## config.mk

```make
export PLATFORM = ihp-sg13g2
export DESIGN_NAME = iter_arb_flat
export DESIGN_NICKNAME = d
export VERILOG_FILES = /design/src/rtl/iter_arb_if.sv /design/src/rtl/iter_arb.sv /design/src/flat_wrapper.sv
export SDC_FILE = /design/constraint.sdc
export NUM_CORES = 1
export LEC_CHECK = 0
export BUFFER_PORTS_ARGS = -buffer_cell sg13g2_buf_2
export CAP_MARGIN = 30
export CORE_AREA = 18 18 81 84
export CTS_CLUSTER_SIZE = 8
export DETAILED_ROUTE_END_ITERATION = 6
export DIE_AREA = 0 0 99 102
export PLACE_DENSITY = 0.58
export SLEW_MARGIN = 20
export SYNTH_ARGS = -nofsm -noshare
export SYNTH_HDL_FRONTEND = slang
export SYNTH_SLANG_ARGS = --single-unit
```

## constraint.sdc

```tcl
create_clock -name clk -period 1 [get_ports clk]
set_input_delay 0.05 -clock clk [delete_from_list [all_inputs] [get_ports clk]]
set_output_delay 0.05 -clock clk [all_outputs]
set_load 0.01 [all_outputs]
```

## src/rtl/iter_arb_if.sv

```systemverilog
`default_nettype none
// ============================================================================
// Module      : iter_arb_if
// Description : Bundle of the request/grant handshake and datapath control
//               signals between two requesters and the iterative arbiter.
//   req   : per-requester level request (requester side drives)
//   grant : one-hot owner of the shared datapath
//   done  : one-cycle completion pulse to the owner
//   s     : datapath mux select (0 = load operands, 1 = feedback)
//   en1   : working-register enable
//   en2   : result-register enable
//   iter  : current RUN iteration index
//   busy  : arbiter not idle
// Revision    : 1.0 - initial release
// ============================================================================
interface iter_arb_if #(
  parameter int CW = 6
) ();
  logic [1:0]    req;
  logic [1:0]    grant;
  logic [1:0]    done;
  logic          s;
  logic          en1;
  logic          en2;
  logic [CW-1:0] iter;
  logic          busy;

  // Requester / environment side
  modport master (
    output req,
    input  grant, done, s, en1, en2, iter, busy
  );

  // Arbiter side
  modport slave (
    input  req,
    output grant, done, s, en1, en2, iter, busy
  );
endinterface
`default_nettype wire

```

## src/rtl/iter_arb.sv

```systemverilog
`default_nettype none
// ============================================================================
// Module      : iter_arb
// Description : Two-requester round-robin arbiter that owns a shared iterative
//               datapath. A granted job runs LOAD -> RUN (N_ITER cycles) ->
//               DONE -> RELEASE, then returns to IDLE once the owner drops req.
//   clk   : sole clock, rising edge
//   reset : asynchronous active-low reset
//   bus   : iter_arb_if slave modport (req in; grant, done, s, en1, en2,
//           iter, busy out)
// Revision    : 1.0 - initial release
// ============================================================================
module iter_arb #(
  parameter int N_ITER = 64,
  parameter int CW     = $clog2(N_ITER)
) (
  input  wire logic   clk,
  input  wire logic   reset,
  iter_arb_if.slave   bus
);

  typedef enum logic [2:0] {
    ST_IDLE    = 3'd0,
    ST_LOAD    = 3'd1,
    ST_RUN     = 3'd2,
    ST_DONE    = 3'd3,
    ST_RELEASE = 3'd4
  } state_t;

  localparam logic [CW-1:0] C_LAST = CW'(N_ITER - 1);

  state_t        state_q;
  logic          owner_q;
  logic          ptr_q;
  logic [CW-1:0] iter_q;
  logic          owner_d;
  logic          own_req;

  // Single requester wins outright; on contention the pointer decides.
  assign owner_d = (bus.req == 2'b11) ? ptr_q : bus.req[1];
  assign own_req = bus.req[owner_q];

  always_ff @(posedge clk or negedge reset) begin
    if (!reset) begin
      state_q <= ST_IDLE;
      owner_q <= 1'b0;
      ptr_q   <= 1'b0;
      iter_q  <= '0;
    end else begin
      case (state_q)
        ST_IDLE: begin
          iter_q <= '0;
          if (bus.req != 2'b00) begin
            owner_q <= owner_d;
            state_q <= ST_LOAD;
          end
        end
        ST_LOAD: begin
          iter_q <= '0;
          if (!own_req) begin
            // Abort: drop the job silently, hand priority to the other side.
            state_q <= ST_IDLE;
            ptr_q   <= ~owner_q;
          end else begin
            state_q <= ST_RUN;
          end
        end
        ST_RUN: begin
          if (!own_req) begin
            state_q <= ST_IDLE;
            ptr_q   <= ~owner_q;
            iter_q  <= '0;
          end else if (iter_q == C_LAST) begin
            // Last iteration: iter holds so it never wraps within a job.
            state_q <= ST_DONE;
          end else begin
            iter_q <= iter_q + 1'b1;
          end
        end
        ST_DONE: begin
          state_q <= ST_RELEASE;
        end
        ST_RELEASE: begin
          if (!own_req) begin
            state_q <= ST_IDLE;
            ptr_q   <= ~owner_q;
            iter_q  <= '0;
          end
        end
        default: begin
          state_q <= ST_IDLE;
          iter_q  <= '0;
        end
      endcase
    end
  end

  // Moore output decode; unknown encodings fall through to all-zero.
  always_comb begin
    bus.grant = 2'b00;
    bus.done  = 2'b00;
    bus.s     = 1'b0;
    bus.en1   = 1'b0;
    bus.en2   = 1'b0;
    bus.iter  = '0;
    bus.busy  = 1'b0;
    case (state_q)
      ST_IDLE: begin
      end
      ST_LOAD: begin
        bus.grant = owner_q ? 2'b10 : 2'b01;
        bus.en1   = 1'b1;
        bus.iter  = iter_q;
        bus.busy  = 1'b1;
      end
      ST_RUN: begin
        bus.grant = owner_q ? 2'b10 : 2'b01;
        bus.s     = 1'b1;
        bus.en1   = 1'b1;
        bus.iter  = iter_q;
        bus.busy  = 1'b1;
      end
      ST_DONE: begin
        bus.grant = owner_q ? 2'b10 : 2'b01;
        bus.done  = owner_q ? 2'b10 : 2'b01;
        bus.en2   = 1'b1;
        bus.iter  = iter_q;
        bus.busy  = 1'b1;
      end
      ST_RELEASE: begin
        bus.grant = owner_q ? 2'b10 : 2'b01;
        bus.iter  = iter_q;
        bus.busy  = 1'b1;
      end
      default: begin
      end
    endcase
  end

endmodule
`default_nettype wire

```

## src/flat_wrapper.sv

```systemverilog
// flat-port wrapper written by rule: the top's interface ports become plain ports
module iter_arb_flat 
#(
  parameter int N_ITER = 64,
  parameter int CW     = $clog2(N_ITER)
)
  (clk, reset, bus_req, bus_grant, bus_done, bus_s, bus_en1, bus_en2, bus_iter, bus_busy);
  iter_arb_if #(.CW(CW)) bus_i ();
  input  wire logic clk;
  input  wire logic reset;
  input wire logic [$bits(bus_i.req)-1:0] bus_req;
  output wire logic [$bits(bus_i.grant)-1:0] bus_grant;
  output wire logic [$bits(bus_i.done)-1:0] bus_done;
  output wire logic [$bits(bus_i.s)-1:0] bus_s;
  output wire logic [$bits(bus_i.en1)-1:0] bus_en1;
  output wire logic [$bits(bus_i.en2)-1:0] bus_en2;
  output wire logic [$bits(bus_i.iter)-1:0] bus_iter;
  output wire logic [$bits(bus_i.busy)-1:0] bus_busy;
  assign bus_i.req = bus_req;
  assign bus_grant = bus_i.grant;
  assign bus_done = bus_i.done;
  assign bus_s = bus_i.s;
  assign bus_en1 = bus_i.en1;
  assign bus_en2 = bus_i.en2;
  assign bus_iter = bus_i.iter;
  assign bus_busy = bus_i.busy;
  iter_arb #(.N_ITER(N_ITER), .CW(CW)) u_core (.clk(clk), .reset(reset), .bus(bus_i));
endmodule
```

# After elaboration in Yosys (flattened, before gate mapping)
# Index checks and enable logic that the tools add are counted.
dict set report word_totals {
  register_bits 11
  inputBits 4
  output_inout_bits 14
}
dict set report classes {
  addsub 1
  n_lt_le_gt_ge 1
  eq_ne 10
  mux 21
  n_bitwise 3
  reduce_logical 9
}
# op n
set op_table {}
lappend op_table {{two-way mux 6 bit} 4}
lappend op_table {{case mux 6 bit (3 select lines)} 1}
lappend op_table {{case mux 3 bit (5 select lines)} 1}
lappend op_table {{two-way mux 3 bit} 4}
lappend op_table {{two-way mux 2 bit} 4}
lappend op_table {{two-way mux 1 bit} 7}
lappend op_table {{adder 6 x 1 -> 6 bit, second input constant} 1}
lappend op_table {{== test 3 x 2 -> 1 bit, second input constant} 2}
lappend op_table {{== test 6 bit, second input constant} 1}
lappend op_table {{inequality test 3 bit, second input constant} 2}
lappend op_table {{AND reduction 3 bit} 2}
lappend op_table {{AND reduction 2 bit} 2}
lappend op_table {{OR reduction 4 bit} 1}
lappend op_table {{== test 3 x 1 -> 1 bit, second input constant} 1}
lappend op_table {{== test 3 bit, second input constant} 1}
lappend op_table {{zero test 3 bit} 1}
lappend op_table {{inverter 1 bit} 3}
lappend op_table {{OR reduction 3 bit} 1}
lappend op_table {{== test 2 bit, second input constant} 1}
lappend op_table {{less-than comparator 1 x 2 -> 1 bit, second input constant} 1}
lappend op_table {{inequality test 2 x 1 -> 1 bit, second input constant} 1}
lappend op_table {{inequality test 2 bit, second input constant} 1}
lappend op_table {{nonzero test 2 bit} 1}
lappend op_table {{OR reduction 2 bit} 1}

# Logic depth before layout (Yosys ltp)
# Gate-level depths: netlist of run 1.
dict set report logic_depth {
  word_depth 4
  ltp_mapped 6
  depth_no_buf 5
}

# Worst setup path after synthesis of run 1
# Ideal clock, no wire load.
dict set report synth_path {
  kind {register to register}
  startpoint {register u_core.state_q[1]}
  endpoint {register u_core.ptr_q}
  setup_time_ps 119
  arrival_time_ps 772
  required_ps 881
  path_slack_ps 109
  path_stages_with_launch 6
  path_buffers 1
  period_less_slack_ps 891
  cell_sequence {dfrbpq_1 -> buf_8 -> nor3_1 -> nand3b_1 -> mux2_1 -> a21o_1}
}
dict set report synth_between {
  elab_chain_cells 3
  word_cells_on_any_way 5
}
# item line
set synth_lines {}
lappend synth_lines {{from (decl)} iter_arb.sv:32} ;# state_t state_q;
lappend synth_lines {{from (signal assigned)} iter_arb.sv:45} ;# state_q <= ST_IDLE;
lappend synth_lines {{from (signal assigned)} iter_arb.sv:55} ;# state_q <= ST_LOAD;
lappend synth_lines {{from (signal assigned)} iter_arb.sv:62} ;# state_q <= ST_IDLE;
lappend synth_lines {{== test 3 x 1 -> 1 bit, or another cell as far along} iter_arb.sv:50} ;# case (state_q)
lappend synth_lines {{OR reduction 3 bit (no source line) *} --}
lappend synth_lines {{AND reduction 2 bit (no source line) *} --}
lappend synth_lines {{to (signal assigned)} iter_arb.sv:63} ;# ptr_q <= ~owner_q;
lappend synth_lines {{to (signal assigned)} iter_arb.sv:71} ;# ptr_q <= ~owner_q;
lappend synth_lines {{to (signal assigned)} iter_arb.sv:86} ;# ptr_q <= ~owner_q;
lappend synth_lines {{to (decl)} iter_arb.sv:34} ;# logic ptr_q;
# Every way passes the cells marked *; elsewhere a longest branch is shown, timed or not.
# A chain may end at the register's enable or synchronous reset.

# Final worst setup path of run 1
dict set report layout_path {
  startpoint {register u_core.state_q[1]}
  endpoint {output port bus_iter[1]}
}
dict set report layout_between {
  elab_chain_cells 3
  word_cells_on_any_way 6
}
# item line
set layout_lines {}
lappend layout_lines {{== test 3 x 1 -> 1 bit, or another cell as far along} iter_arb.sv:107} ;# case (state_q)
lappend layout_lines {{OR reduction 4 bit (no source line) *} --}
lappend layout_lines {{two-way mux 6 bit *} iter_arb.sv:107}
lappend layout_lines {{to (decl)} flat_wrapper.sv:17} ;# output wire logic [$bits(bus_i.iter)-1:0] bus_iter;
# Marked as above.

==> summary.md, run 1 <==
The run finished with clean final reports. After global routing the overflow that remains totals 0. The layout overhead on the synthesized area was 17.1%; the Metal2 wire length was 1360 um. For this design the ratio of total power to cell area is 1100 nW/um2. The logs give 0.446 for the relative contribution of sequential cells to total power and 3 for the number of clock buffers inserted by TritonCTS. The sort of element at the end of the critical path is an output pin.

The global placement routability congestion came out at 0.467. The actual slew at the worst max-slew pin is 166 ps, and the number of max-fanout violations in the final report is 0. The critical path goes through nor2_2, xnor2_1, buf_2, and2_1, buf_2. By area, the combinational part of the netlist is dominated by simple AND/OR/NAND/NOR gates.

In this run the count of I/O pins placed on the die edge is 18. The sum of Metal3 wire segment lengths after detailed routing is 1220 um, and the largest fanout on the critical path is 7. For the final count of negative-setup-slack endpoints, the log shows 0. The post-detailed-routing wire length came out at 2590 um. The core region is 4010 um2. The number of nets handed over by synthesis was 92. The setup slack of the worst register-to-register path is 70 ps. The mean instance size in the synthesized netlist is 15.3 um2, and the initial antenna violation count is 0. The tools report the nature of the critical path startpoint as a flip-flop. Shortest period the worst path allows: 957 ps.

Net count of the finished layout: 130. The slowest stage of the critical path is the dfrbpq_2 cell. Counting every instance in the synthesized netlist gives 88.

Ranked by total cell area, the synthesized netlist is headed by dfrbpq_1, a21oi_1, buf_8, and2_1, o21ai_1. The top-area cell type share of the netlist area was 0.400; the number of library cell types mapped by synthesis was 25. The number of optimization iterations in the first detailed-route pass came out at 4. The worst setup path is of the reg2out kind.

The run gives 0.400 as the fraction of the yosys area taken by sequential cells. Y dimension of the die: 102 um. The startpoint of the lowest-slack register-to-register path is u_core.state_q[1]$_DFFE_PN0P_. The tools report the relative slew slack as 0.934. After detailed routing, the average wire length per cell comes to 20.7 um. For the starting utilization of the core area, the log shows 0.336. TritonCTS built the clock tree. For this run, design rule violations remaining after detail routing come to 0.

In this design, the stage delay of the slowest critical-path cell is 220 ps. In this run the most critical hold path is launched from bus_req[1]. The overall power of the completed layout came out at 1.74 mW.

The fraction of final layout cells with drive strength greater than 1 was 0.232. The count of endpoints failing hold in the final timing report came out at 0. The complex-gate fraction of the synthesized area works out to 0.161. For this design, the sink count on the clock tree is 11.

Port buffering added 17 buffers. From left edge to right edge, the die measures 99 um. Setup repair after global routing could not meet its margin everywhere. The run gives 0.093 as the portion of total power attributed to the clock network. Worst min-delay path category: in2reg.

The tools report the top achievable clock speed as 1050 MHz. The simple logic cell fraction of the synthesized area works out to 0.280. The internal portion of the total power is 1.18 mW.

The run gives 0 as the well-tap cell count. The tree is rooted in a buf_2. The placement row count is 17. STA puts the critical path data arrival time at 910 ps.

After detailed routing, the Metal4 layer carries 15 um of wire. The run gives 692 as the total via count in the routed design. The power spent charging and discharging nets was 0.566 mW. In this run, synthesis produced a sequential element count of 11. Following the worst setup path forward leads to its endpoint at bus_iter[1]. The number of nets with antenna violations after detailed routing was 0. The combinational cell fraction of total power came out at 0.461.

The logs give 9 for the largest net degree at the start of global routing and 0 for the number of max-cap violations. The tools report the endpoint of the most critical register-to-register path as u_core.ptr_q$_DFFE_PN0P_. Measured in cells, the most critical reg-to-reg path has a length of 5. The Yosys warning count was 1; the number of antenna repair diodes was 0. For the maximum clock skew at final layout, the log shows 13.5 ps. The average vias per placed instance came out at 5.54. For this design the static power due to leakage is 156 nW. The biggest area contributor in the post-synthesis netlist is dfrbpq_1. The highest ir drop seen on vdd is 0.00796 V, and the final-report max-slew violation count is 0. The number of levels in the clock H-tree is 1. The clock-pin slew reported for the worst setup and hold paths after clock tree synthesis was 80 ps. The first global-routing pass estimated 4200 um of wire. The tools report the cell area after synthesis as 1350 um2.

The clock insertion delay at the later pin of the skew report was 170 ps; the global-route usage over all layers was 0.0382. The DRC violation total after the first TritonRoute iteration is 57. STA puts the critical path data required time at 950 ps.

The launching instance or port of the critical path is u_core.state_q[1]$_DFFE_PN0P_. The switching share of total power is 0.325. The floorplan step defined a die boundary enclosing 10100 um2. For the final routed database, the setup TNS stands at 0 ps.

After legalization and detailed placement, the total HPWL measured 1990 um. The number of buffers on the longest clock path was 2. The tools report the via count of the first global-routing pass as 687. The fraction of the cycle the final worst path needs was 0.957. Highest routing layer actually used: Metal4. Mux contribution to synthesized area: 0.0283. The xor-xnor portion of the synthesized cell area was 0.0215; the fill cell instance count of the final layout was 275.

In this design, the critical path's most frequently occurring cell is buf_2.
kinds of logic after synthesis:
kind of cell | after synthesis
and+or+nand+nor | 40
AOI/OAI and AO/OA | 23
DFF | 11
buffers and inverters | 10
xor gates and xnor gates | 2
muxes | 2
power groups by stage:
stage / registers (mW) / logic [mW] / clock network (mW)
floorplan: 0.759 / 0.591 / 0
global placement: 0.800 / 0.706 / 0
detailed placement: 0.800 / 0.710 / 0
CTS: 0.789 / 0.768 / 0.164
global route: 0.787 / 0.894 / 0.182
finish: 0.779 / 0.803 / 0.162
what timing repair did:
| item | CTS | global route |
|---|---|---|
| gates cloned | 0 | 0 |
| gates resized for setup | 3 | 0 |
| hold buffers | 0 | 0 |
| setup buffers | 6 | 5 |
| pin swaps | 0 | 2 |
| endpoints found under the setup margin | 10 | 14 |
cells in the mapped netlist:
| cell type | count |
|---|---|
| nand3_1 | 5 |
| and3_1 | 2 |
| nor2_1 | 4 |
| nor3_1 | 1 |
| o21ai_1 | 6 |
| mux2_1 | 1 |
| and2_2 | 1 |
| and4_1 | 1 |
| buf_8 | 5 |
| a22oi_1 | 1 |
| nor2b_1 | 4 |
| mux2_2 | 1 |
| nand2_1 | 3 |
| nand2b_1 | 2 |
| nand3b_1 | 2 |
| nand4_1 | 2 |
| xnor2_1 | 2 |
| and2_1 | 10 |
| a21oi_1 | 14 |
| dfrbpq_1 | 11 |
| inv_1 | 4 |
| inv_2 | 1 |
| a21o_1 | 2 |
| nor2_2 | 1 |
| or2_1 | 2 |
stage by stage:
step / util / hold slack, ps / std cells / worst slack (ps) / area, um2
after floorplan: - / 147 / 88 / 109 / 1350
after global placement: 0.364 / 272 / 110 / 20.1 / 1460
after detailed placement: 0.364 / 278 / 110 / 13.3 / 1460
after CTS: 0.385 / 89.9 / 120 / 2.76 / 1540
after global routing: 0.394 / 78.7 / 125 / -53.2 / 1580
final: 0.394 / 88.4 / 125 / 43.2 / 1580
layout make-up:
class / instances / area [um2] / area share
Clock inverter: 1 / 5.44 / 0.00345
Clock buffer: 3 / 27.2 / 0.0172
Timing Repair Buffer: 38 / 310 / 0.197
Multi-Input combinational cell: 67 / 662 / 0.420
Sequential cell: 11 / 544 / 0.345
Inverter: 5 / 29.0 / 0.0184
worst min-delay path by stage:
stage	end	slack (ps)	depth (start not counted)
after floorplan	u_core.iter_q[0]$_DFFE_PN0P_	150	0
after global placement	u_core.owner_q$_DFFE_PN0P_	270	3
after detailed placement	u_core.owner_q$_DFFE_PN0P_	280	3
after CTS	u_core.owner_q$_DFFE_PN0P_	90	3
after global routing	u_core.owner_q$_DFFE_PN0P_	80	3
final	u_core.owner_q$_DFFE_PN0P_	90	3
cell usage in the layout, fill, tap and decap left out:
| cell | synthesis | routed |
|---|---|---|
| buf_2 | 0 | 22 |
| buf_1 | 0 | 19 |
| a21oi_1 | 14 | 14 |
| and2_1 | 10 | 10 |
| dfrbpq_1 | 11 | 8 |
| o21ai_1 | 6 | 6 |
| inv_1 | 4 | 5 |
| nand3_1 | 5 | 5 |
| nor2_1 | 4 | 4 |
| nor2b_1 | 4 | 4 |
| nand2_1 | 3 | 3 |
| dfrbpq_2 | 0 | 3 |
| xnor2_1 | 2 | 2 |
| nand3b_1 | 2 | 2 |
| and3_1 | 2 | 2 |
| nand2b_1 | 2 | 2 |
| nand4_1 | 2 | 2 |
| a21o_1 | 2 | 2 |
| or2_1 | 2 | 2 |
| nor2_2 | 1 | 1 |
| mux2_2 | 1 | 1 |
| and2_2 | 1 | 1 |
| inv_2 | 1 | 1 |
| and4_1 | 1 | 1 |
| nor3_1 | 1 | 1 |
| mux2_1 | 1 | 1 |
| a22oi_1 | 1 | 1 |
state kept, by name (all words and copies together) (netlist names):
register	count
u_core.ptr_q	1
u_core.owner_q	1
u_core.state_q	3
u_core.iter_q	6
metal layers:
metal | track usage | up-vias
Metal1 | - | 383
Metal2 | 0.0940 | 303
Metal3 | 0.0617 | 6
Metal4 | 0 | 0
Metal5 | 0 | -
critical path: cells and delay by family (launching register included):
| family | cells | cell delay (ps) |
|---|---|---|
| XOR/XNOR | 1 | 110 |
| buffers and inverters | 2 | 220 |
| flip-flops | 1 | 220 |
| AND/OR/NAND/NOR | 2 | 180 |
No activity file was read; power rests on OpenSTA's default activity.
==> run 2, diff against run 1 <==
--- a/config.mk
+++ b/config.mk
@@ -11,7 +11,6 @@
 export CTS_CLUSTER_SIZE = 8
 export DETAILED_ROUTE_END_ITERATION = 6
 export DIE_AREA = 0 0 99 102
-export PLACE_DENSITY = 0.58
 export SLEW_MARGIN = 20
 export SYNTH_ARGS = -nofsm -noshare
 export SYNTH_HDL_FRONTEND = slang
==> summary.md, run 2 (synthesized netlist as in run 1, its figures left out) <==
The run finished, with violations left. The checks that failed: negative setup slack. The launching instance or port of the critical path is u_core.state_q[0]$_DFFE_PN0P_. After detailed routing, the number of remaining DRC violations is 0. The number of cells on the worst reg-to-reg path is 7. In this run the number of cells on the critical path is 7. In this run the critical register-to-register path is captured at u_core.ptr_q$_DFFE_PN0P_.

In this run the power density over the cells is 1130 nW/um2. The tools report the number of nets with antenna violations after detailed routing as 0. In this run the register-to-register setup slack is -20 ps. The sort of element at the end of the critical path was a flip-flop. The final worst-path setup slack is -19.5 ps, and the buffer and inverter count on the worst path is 3. In this run the worst path has a maximum fanout of 4.

After global routing the overflow that remains totals 0. By startpoint and endpoint, the worst setup path is classified as reg2reg. The multi-input combinational cells in the finished layout cover a total of 688 um2. Before antenna repair, the detailed router went through 4 iterations. The clock-pin slew reported for the worst setup and hold paths after clock tree synthesis was 70 ps. Via count of the first global-routing pass: 754.

The switching share of total power works out to 0.321. The largest individual stage delay along the critical path comes from the cell dfrbpq_2. The first routing iteration left 77 violations. The sequential cell area in the final layout was 544 um2; the well-tap cell count was 0.

The run gives 4010 um2 as the area of the core. The run gives 1 as the final count of negative-setup-slack endpoints. For the global-route usage over all layers, the log shows 0.0419. The number of max-cap violations is 0. Summed over all cells, the static leakage comes to 155 nW. u_core.iter_q holds more flip-flops than any other register.

The fraction of final layout cells with drive strength greater than 1 was 0.315. The starting utilization of the core area was 0.336; the delay of the slowest cell on the worst path was 210 ps. In this run the worst hold path is classified as in2async. The cell sitting at the root of the clock tree is a buf_2. The filler cells instantiated in the layout total 259. The routed design could run at a clock period as short as 1020 ps.

The average vias per placed instance is 5.96, and the final sum of negative setup slack is -19.5 ps. The net count of the finished layout was 132. The relative slew slack was 0.902. The fraction of the cycle the final worst path needs works out to 1.02.

For the relative contribution of sequential cells to total power, the log shows 0.412. At the pin with the least slew margin, the transition time is 246 ps. The die covers 10100 um2.

The logs give 1.65 ps for the maximum clock skew at final layout and 2830 um for the post-detailed-routing wire length. The clock passes through at most 2 buffers. The y dimension of the die is 102 um, and the combinational cell fraction of total power is 0.503. The global placement routability congestion came out at 0.495.

In the final layout, the registers with the most flip-flops are u_core.iter_q: 6 flops, u_core.state_q: 3 flops. The count of endpoints failing hold in the final timing report is 0. The worst-case IR drop observed on VDD is 0.00743 V. Setup repair after global routing could not meet its margin everywhere. The half-perimeter wire length after placement is 2040 um. The capture point of the worst path was u_core.ptr_q$_DFFE_PN0P_. The clock insertion delay at the later pin of the skew report is 170 ps. From synthesis to final layout, the design area changed by 21.7%.

The number of max-fanout violations in the final report was 0; the design internal power was 1.26 mW. The horizontal die dimension is 99 um, and the final-report max-slew violation count is 0. Leaving out fill and tap cells, the most frequent cells in the layout are buf_2, buf_1, a21oi_1. Largest net degree at the start of global routing: 9. The portion of total power attributed to the clock network was 0.085. Overall power of the completed layout: 1.86 mW. The sink count of the clock tree came out at 11. Data on the critical path is required at its endpoint by 1060 ps.

TritonCTS built the clock tree. The logs give 0 for the initial antenna violation count and 3 for the number of clock buffers inserted by TritonCTS. Port buffering added 17 buffers.

For the placement row count, the log shows 17. Static timing analysis puts the maximum clock frequency at 981 MHz. The cell class contributing the biggest share of worst-path delay was buffers and inverters.

The flip-flop count of the largest register, all copies and words added was 6. For the data arrival time of the critical path, the log shows 1080 ps. The critical path goes through buf_1, buf_8, buf_2, o21ai_1, nand3b_1, mux2_1, a21o_1. Final routed wire length divided by cell count: 22.3 um. The startpoint of the lowest-slack register-to-register path was u_core.state_q[0]$_DFFE_PN0P_. STA classifies the critical path startpoint as a flip-flop.

The number of levels in the clock H-tree is 1. Leaving out fill and tap cells, the most frequent cell in the layout is buf_2. Top-level port count: 18. Total via count in the routed design: 757. The first global-routing pass estimated 4670 um of wire. Number of antenna repair diodes: 0.

The power spent charging and discharging nets was 0.596 mW.
[run 2: changes by cell type in the layout (fill, tap and decap cells not counted), sizes merged]
cell	change
buf	+2
[run 2: worst min-delay path by stage]
stage / start / end / slack (ps) / cells past startpoint
finish: reset / u_core.state_q[2]$_DFFE_PN0P_ / 80 / 1
global route: reset / u_core.state_q[2]$_DFFE_PN0P_ / 60 / 1
CTS: reset / u_core.state_q[2]$_DFFE_PN0P_ / 70 / 1
detailed placement: reset / u_core.iter_q[5]$_DFFE_PN0P_ / 260 / 1
global placement: reset / u_core.state_q[1]$_DFFE_PN0P_ / 260 / 1
floorplan: reset / u_core.iter_q[0]$_DFFE_PN0P_ / 150 / 0
[run 2: stage by stage]
step | worst slack [ps] | cell area [um2] | utilization | hold slack, ps | std cells
after global placement | 114 | 1480 | 0.369 | 260 | 113
after floorplan | 109 | 1350 | - | 147 | 88
after global routing | -77.2 | 1640 | 0.409 | 57.4 | 127
after detailed placement | 117 | 1480 | 0.369 | 258 | 113
final | -19.5 | 1640 | 0.409 | 81.0 | 127
after CTS | 6.90 | 1540 | 0.384 | 73.5 | 120
[run 2: repair_timing]
item | in CTS | in global routing
resized for setup | 4 | 13
hold buffers | 0 | 0
endpoints found under the setup margin | 9 | 17
pin swaps | 2 | 4
setup buffers | 3 | 8
[run 2: power groups by stage]
stage	Sequential [mW]	Combinational [mW]	Clock (mW)
2_1_floorplan	0.759	0.591	0
3_3_place_gp	0.796	0.701	0
3_5_place_dp	0.795	0.716	0
4_1_cts	0.766	0.773	0.170
5_1_grt	0.771	1.04	0.192
6_report	0.766	0.935	0.158
[run 2: routing by layer]
metal   track usage  wire length (um)  vias to the layer above
Metal1            -                 -                      386
Metal2       0.0945              1320                      348
Metal3       0.0747              1390                       23
Metal4            0               128                        0
Metal5            0                 0                        -
[run 2: final cells by class]
cell class | count | area share
Timing Repair Buffer | 40 | 0.211
Clock inverter | 1 | 0.00332
Inverter | 5 | 0.0177
Multi-Input combinational cell | 67 | 0.419
Clock buffer | 3 | 0.0166
Sequential cell | 11 | 0.332
==> run 3, diff against run 2 <==
--- a/config.mk
+++ b/config.mk
@@ -5,12 +5,12 @@
 export SDC_FILE = /design/constraint.sdc
 export NUM_CORES = 1
 export LEC_CHECK = 0
-export BUFFER_PORTS_ARGS = -buffer_cell sg13g2_buf_2
 export CAP_MARGIN = 30
 export CORE_AREA = 18 18 81 84
 export CTS_CLUSTER_SIZE = 8
 export DETAILED_ROUTE_END_ITERATION = 6
 export DIE_AREA = 0 0 99 102
+export DONT_BUFFER_PORTS = 1
 export SLEW_MARGIN = 20
 export SYNTH_ARGS = -nofsm -noshare
 export SYNTH_HDL_FRONTEND = slang
==> summary.md, run 3 (synthesized netlist as in run 1, its figures left out) <==
The tools report the number of buffers on the longest clock path as 2. Following the worst setup path forward leads to its endpoint at bus_iter[4]. Type of the setup path with the least slack: reg2out. The clock insertion delay at the later pin of the skew report was 170 ps.

The logs give 12 for the largest net degree at the start of global routing and 1280 um for the Metal2 wire length. Setup repair after global routing could not meet its margin everywhere. The number of max-fanout violations in the final report was 0; the fraction of the cycle the final worst path needs was 0.949.

The final-report max-slew violation count is 0. STA classifies the critical path startpoint as a flip-flop. The logs give 0 for the initial antenna violation count and 17 for the placement row count. The critical path goes through buf_1, xnor2_1, buf_2, and2_1. Max-cap violations in this run came to 0.

The number of clock buffers inserted by TritonCTS is 3. For the pin with the worst max-slew slack, the measured transition is 232 ps. The y dimension of the die is 102 um, and the portion of total power attributed to the clock network is 0.098. The worst path in the final design needs a cycle of 949 ps, including I/O delays and setup. Summing all flip-flop and latch instances after layout gives 544 um2. Clock-pin slew was measured on the worst setup and hold paths at 70 ps.

The largest individual stage delay along the critical path comes from the cell dfrbpq_2. In the final layout, the registers with the most flip-flops are u_core.iter_q: 6 flops, u_core.state_q: 3 flops. The register name with the most flops is u_core.iter_q. The analysis attributes to net switching a power of 0.544 mW. The path class of the tightest hold or removal check is in2reg. After detailed routing, the Metal4 layer carries 85 um of wire. TritonCTS built the clock tree. The endpoint identified for the worst register-to-register timing path is u_core.iter_q[0]$_DFFE_PN0P_. Routability-driven placement finished with a final weighted congestion of 0.501. Of all nets on the critical path, the largest fanout is 6. The switching share of total power was 0.328; the DRC violation total after the first TritonRoute iteration was 50. The critical path depth came out at 4. Across all register-to-register paths, the minimum setup slack is 50 ps.

The tools report the data arrival time of the critical path as 900 ps. The run gives 1960 um as the half-perimeter wire length after placement. For the relative slew slack, the log shows 0.907. The logs give 161 nW for the total leakage power and 0 for the number of nets with antenna violations after detailed routing. The routed design has 2670 um of wire. The run gives 0.0390 as the global-route usage over all layers. IR analysis of the VDD net gives a maximum drop of 0.00716 V. In this run the tool buffered the top-level ports with 0 buffer cells. The fraction of final layout cells with drive strength greater than 1 works out to 0.136.

The post-layout utilization of the core is 0.365. The delay of the slowest cell on the worst path was 230 ps. The tools report the well-tap cell count as 0.

The tools report the detailed-route DRC error count as 0. Dividing the detail-routed wire length by the instance count gives 24.3 um. In this run the clock root is driven by a buf_2. The horizontal die dimension works out to 99 um. The total area inside the core boundary comes to 4010 um2. The net count of the finished layout is 115. The buffer and inverter count on the worst path is 2, and the area taken by multi-input logic gates is 670 um2.

The flow ran to the end, and the final reports show no timing, DRC or antenna violations. The design internal power was 1.12 mW. The overall power of the completed layout was 1.66 mW. The flip-flop count of the largest register, all copies and words added was 6; the number of antenna repair diodes was 0.

The tools report the required time at the worst-slack endpoint as 950 ps. The average vias per placed instance came out at 6.21. The logs give 1300 um for the sum of Metal3 wire segment lengths after detailed routing and 4 for the number of optimization iterations in the first detailed-route pass. The logs give 643 for the via count of the first global-routing pass and 0.336 for the starting utilization of the core area.

The die covers 10100 um2. The routed layout has 683 vias. For the sink count of the clock tree, the log shows 11. The count of endpoints failing hold in the final timing report was 0; the top-level port count was 18. The tools report the number of levels in the clock H-tree as 1. In this run the power density over the cells is 1140 nW/um2. The first-pass GRT wire length was 4220 um. The fill cell instance count of the final layout was 281. On the final layout, the worst clock skew is 3.69 ps. The library cell used most frequently in the layout, excluding fill and tap cells, is buf_1. For the relative contribution of sequential cells to total power, the log shows 0.472. Setup violations remaining at the end of the flow were counted as 0. The layout overhead on the synthesized area was 8.61%; the combinational cell fraction of total power was 0.430. The launching instance or port of the critical path was u_core.state_q[2]$_DFFE_PN0P_.

In this run the critical register-to-register path is launched from u_core.state_q[0]$_DFFE_PN0P_. Sort of element at the end of the critical path: an output pin. In this run the most critical hold path is launched from bus_req[1]. Grouping stages by cell kind, the critical path spends the most delay in buffers and inverters. In the layout the commonest cells are buf_1, a21oi_1, and2_1, dfrbpq_1, o21ai_1. Static timing analysis puts the maximum clock frequency at 1050 MHz. Measured in cells, the most critical reg-to-reg path has a length of 6.

The residual overflow from global routing was 0.
run 3: per-layer routing:
layer   vias up  global-route usage  part of all wire
Metal5        -                   0                 0
Metal2      310              0.0907              0.48
Metal1      357                   -                 -
Metal3       16              0.0673              0.49
Metal4        0                   0             0.032
run 3: worst min path at each step:
| stage | to | slack [ps] | cells past startpoint |
|---|---|---|---|
| after floorplan | u_core.iter_q[0]$_DFFE_PN0P_ | 150 | 0 |
| after global placement | u_core.iter_q[3]$_DFFE_PN0P_ | 150 | 0 |
| after detailed placement | u_core.iter_q[5]$_DFFE_PN0P_ | 150 | 0 |
| after CTS | u_core.state_q[0]$_DFFE_PN0P_ | 20 | 2 |
| after global routing | u_core.state_q[0]$_DFFE_PN0P_ | 30 | 2 |
| final | u_core.state_q[0]$_DFFE_PN0P_ | 20 | 2 |
run 3: through the flow:
stage / hold slack, ps / setup slack, ps / setup TNS [ps] / instance area [um2] / instances
after floorplan: 147 / 109 / 0 / 1350 / 88
after global placement: 152 / 56.8 / 0 / 1300 / 93
after detailed placement: 154 / -1.46 / -1.46 / 1300 / 93
after CTS: 24.5 / 23.1 / 0 / 1390 / 100
after global routing: 31.7 / -32.3 / -208 / 1460 / 110
final: 19.3 / 50.7 / 0 / 1460 / 110
run 3: worst reg2reg max path: cells and delay by family (launching register included):
family / cells / stage delay (ps)
AOI/OAI and AO/OA: 1 / 90
buffers and inverters: 3 / 250
DFF: 1 / 230
and+or+nand+nor: 2 / 260
run 3: power groups by stage:
stage	sequential [mW]	combinational, mW	clock (mW)
6_report	0.784	0.716	0.162
5_1_grt	0.791	0.805	0.180
4_1_cts	0.796	0.656	0.165
3_5_place_dp	0.800	0.607	0
3_3_place_gp	0.800	0.592	0
2_1_floorplan	0.759	0.591	0
run 3: what timing repair did:
| action | in CTS | in global routing |
|---|---|---|
| gates resized for setup | 6 | 2 |
| setup buffers | 1 | 9 |
| setup endpoints to repair | 11 | 11 |
| hold buffers | 2 | 0 |
| hold endpoints to repair | 12 | 0 |
| gates cloned | 0 | 0 |
| pin swaps | 0 | 1 |
run 3: area by class of cell:
type / count / share of cell area
Multi-Input combinational cell: 67 / 0.457
Timing Repair Buffer: 23 / 0.129
Sequential cell: 11 / 0.372
Inverter: 5 / 0.0198
Clock buffer: 3 / 0.0186
Clock inverter: 1 / 0.00372
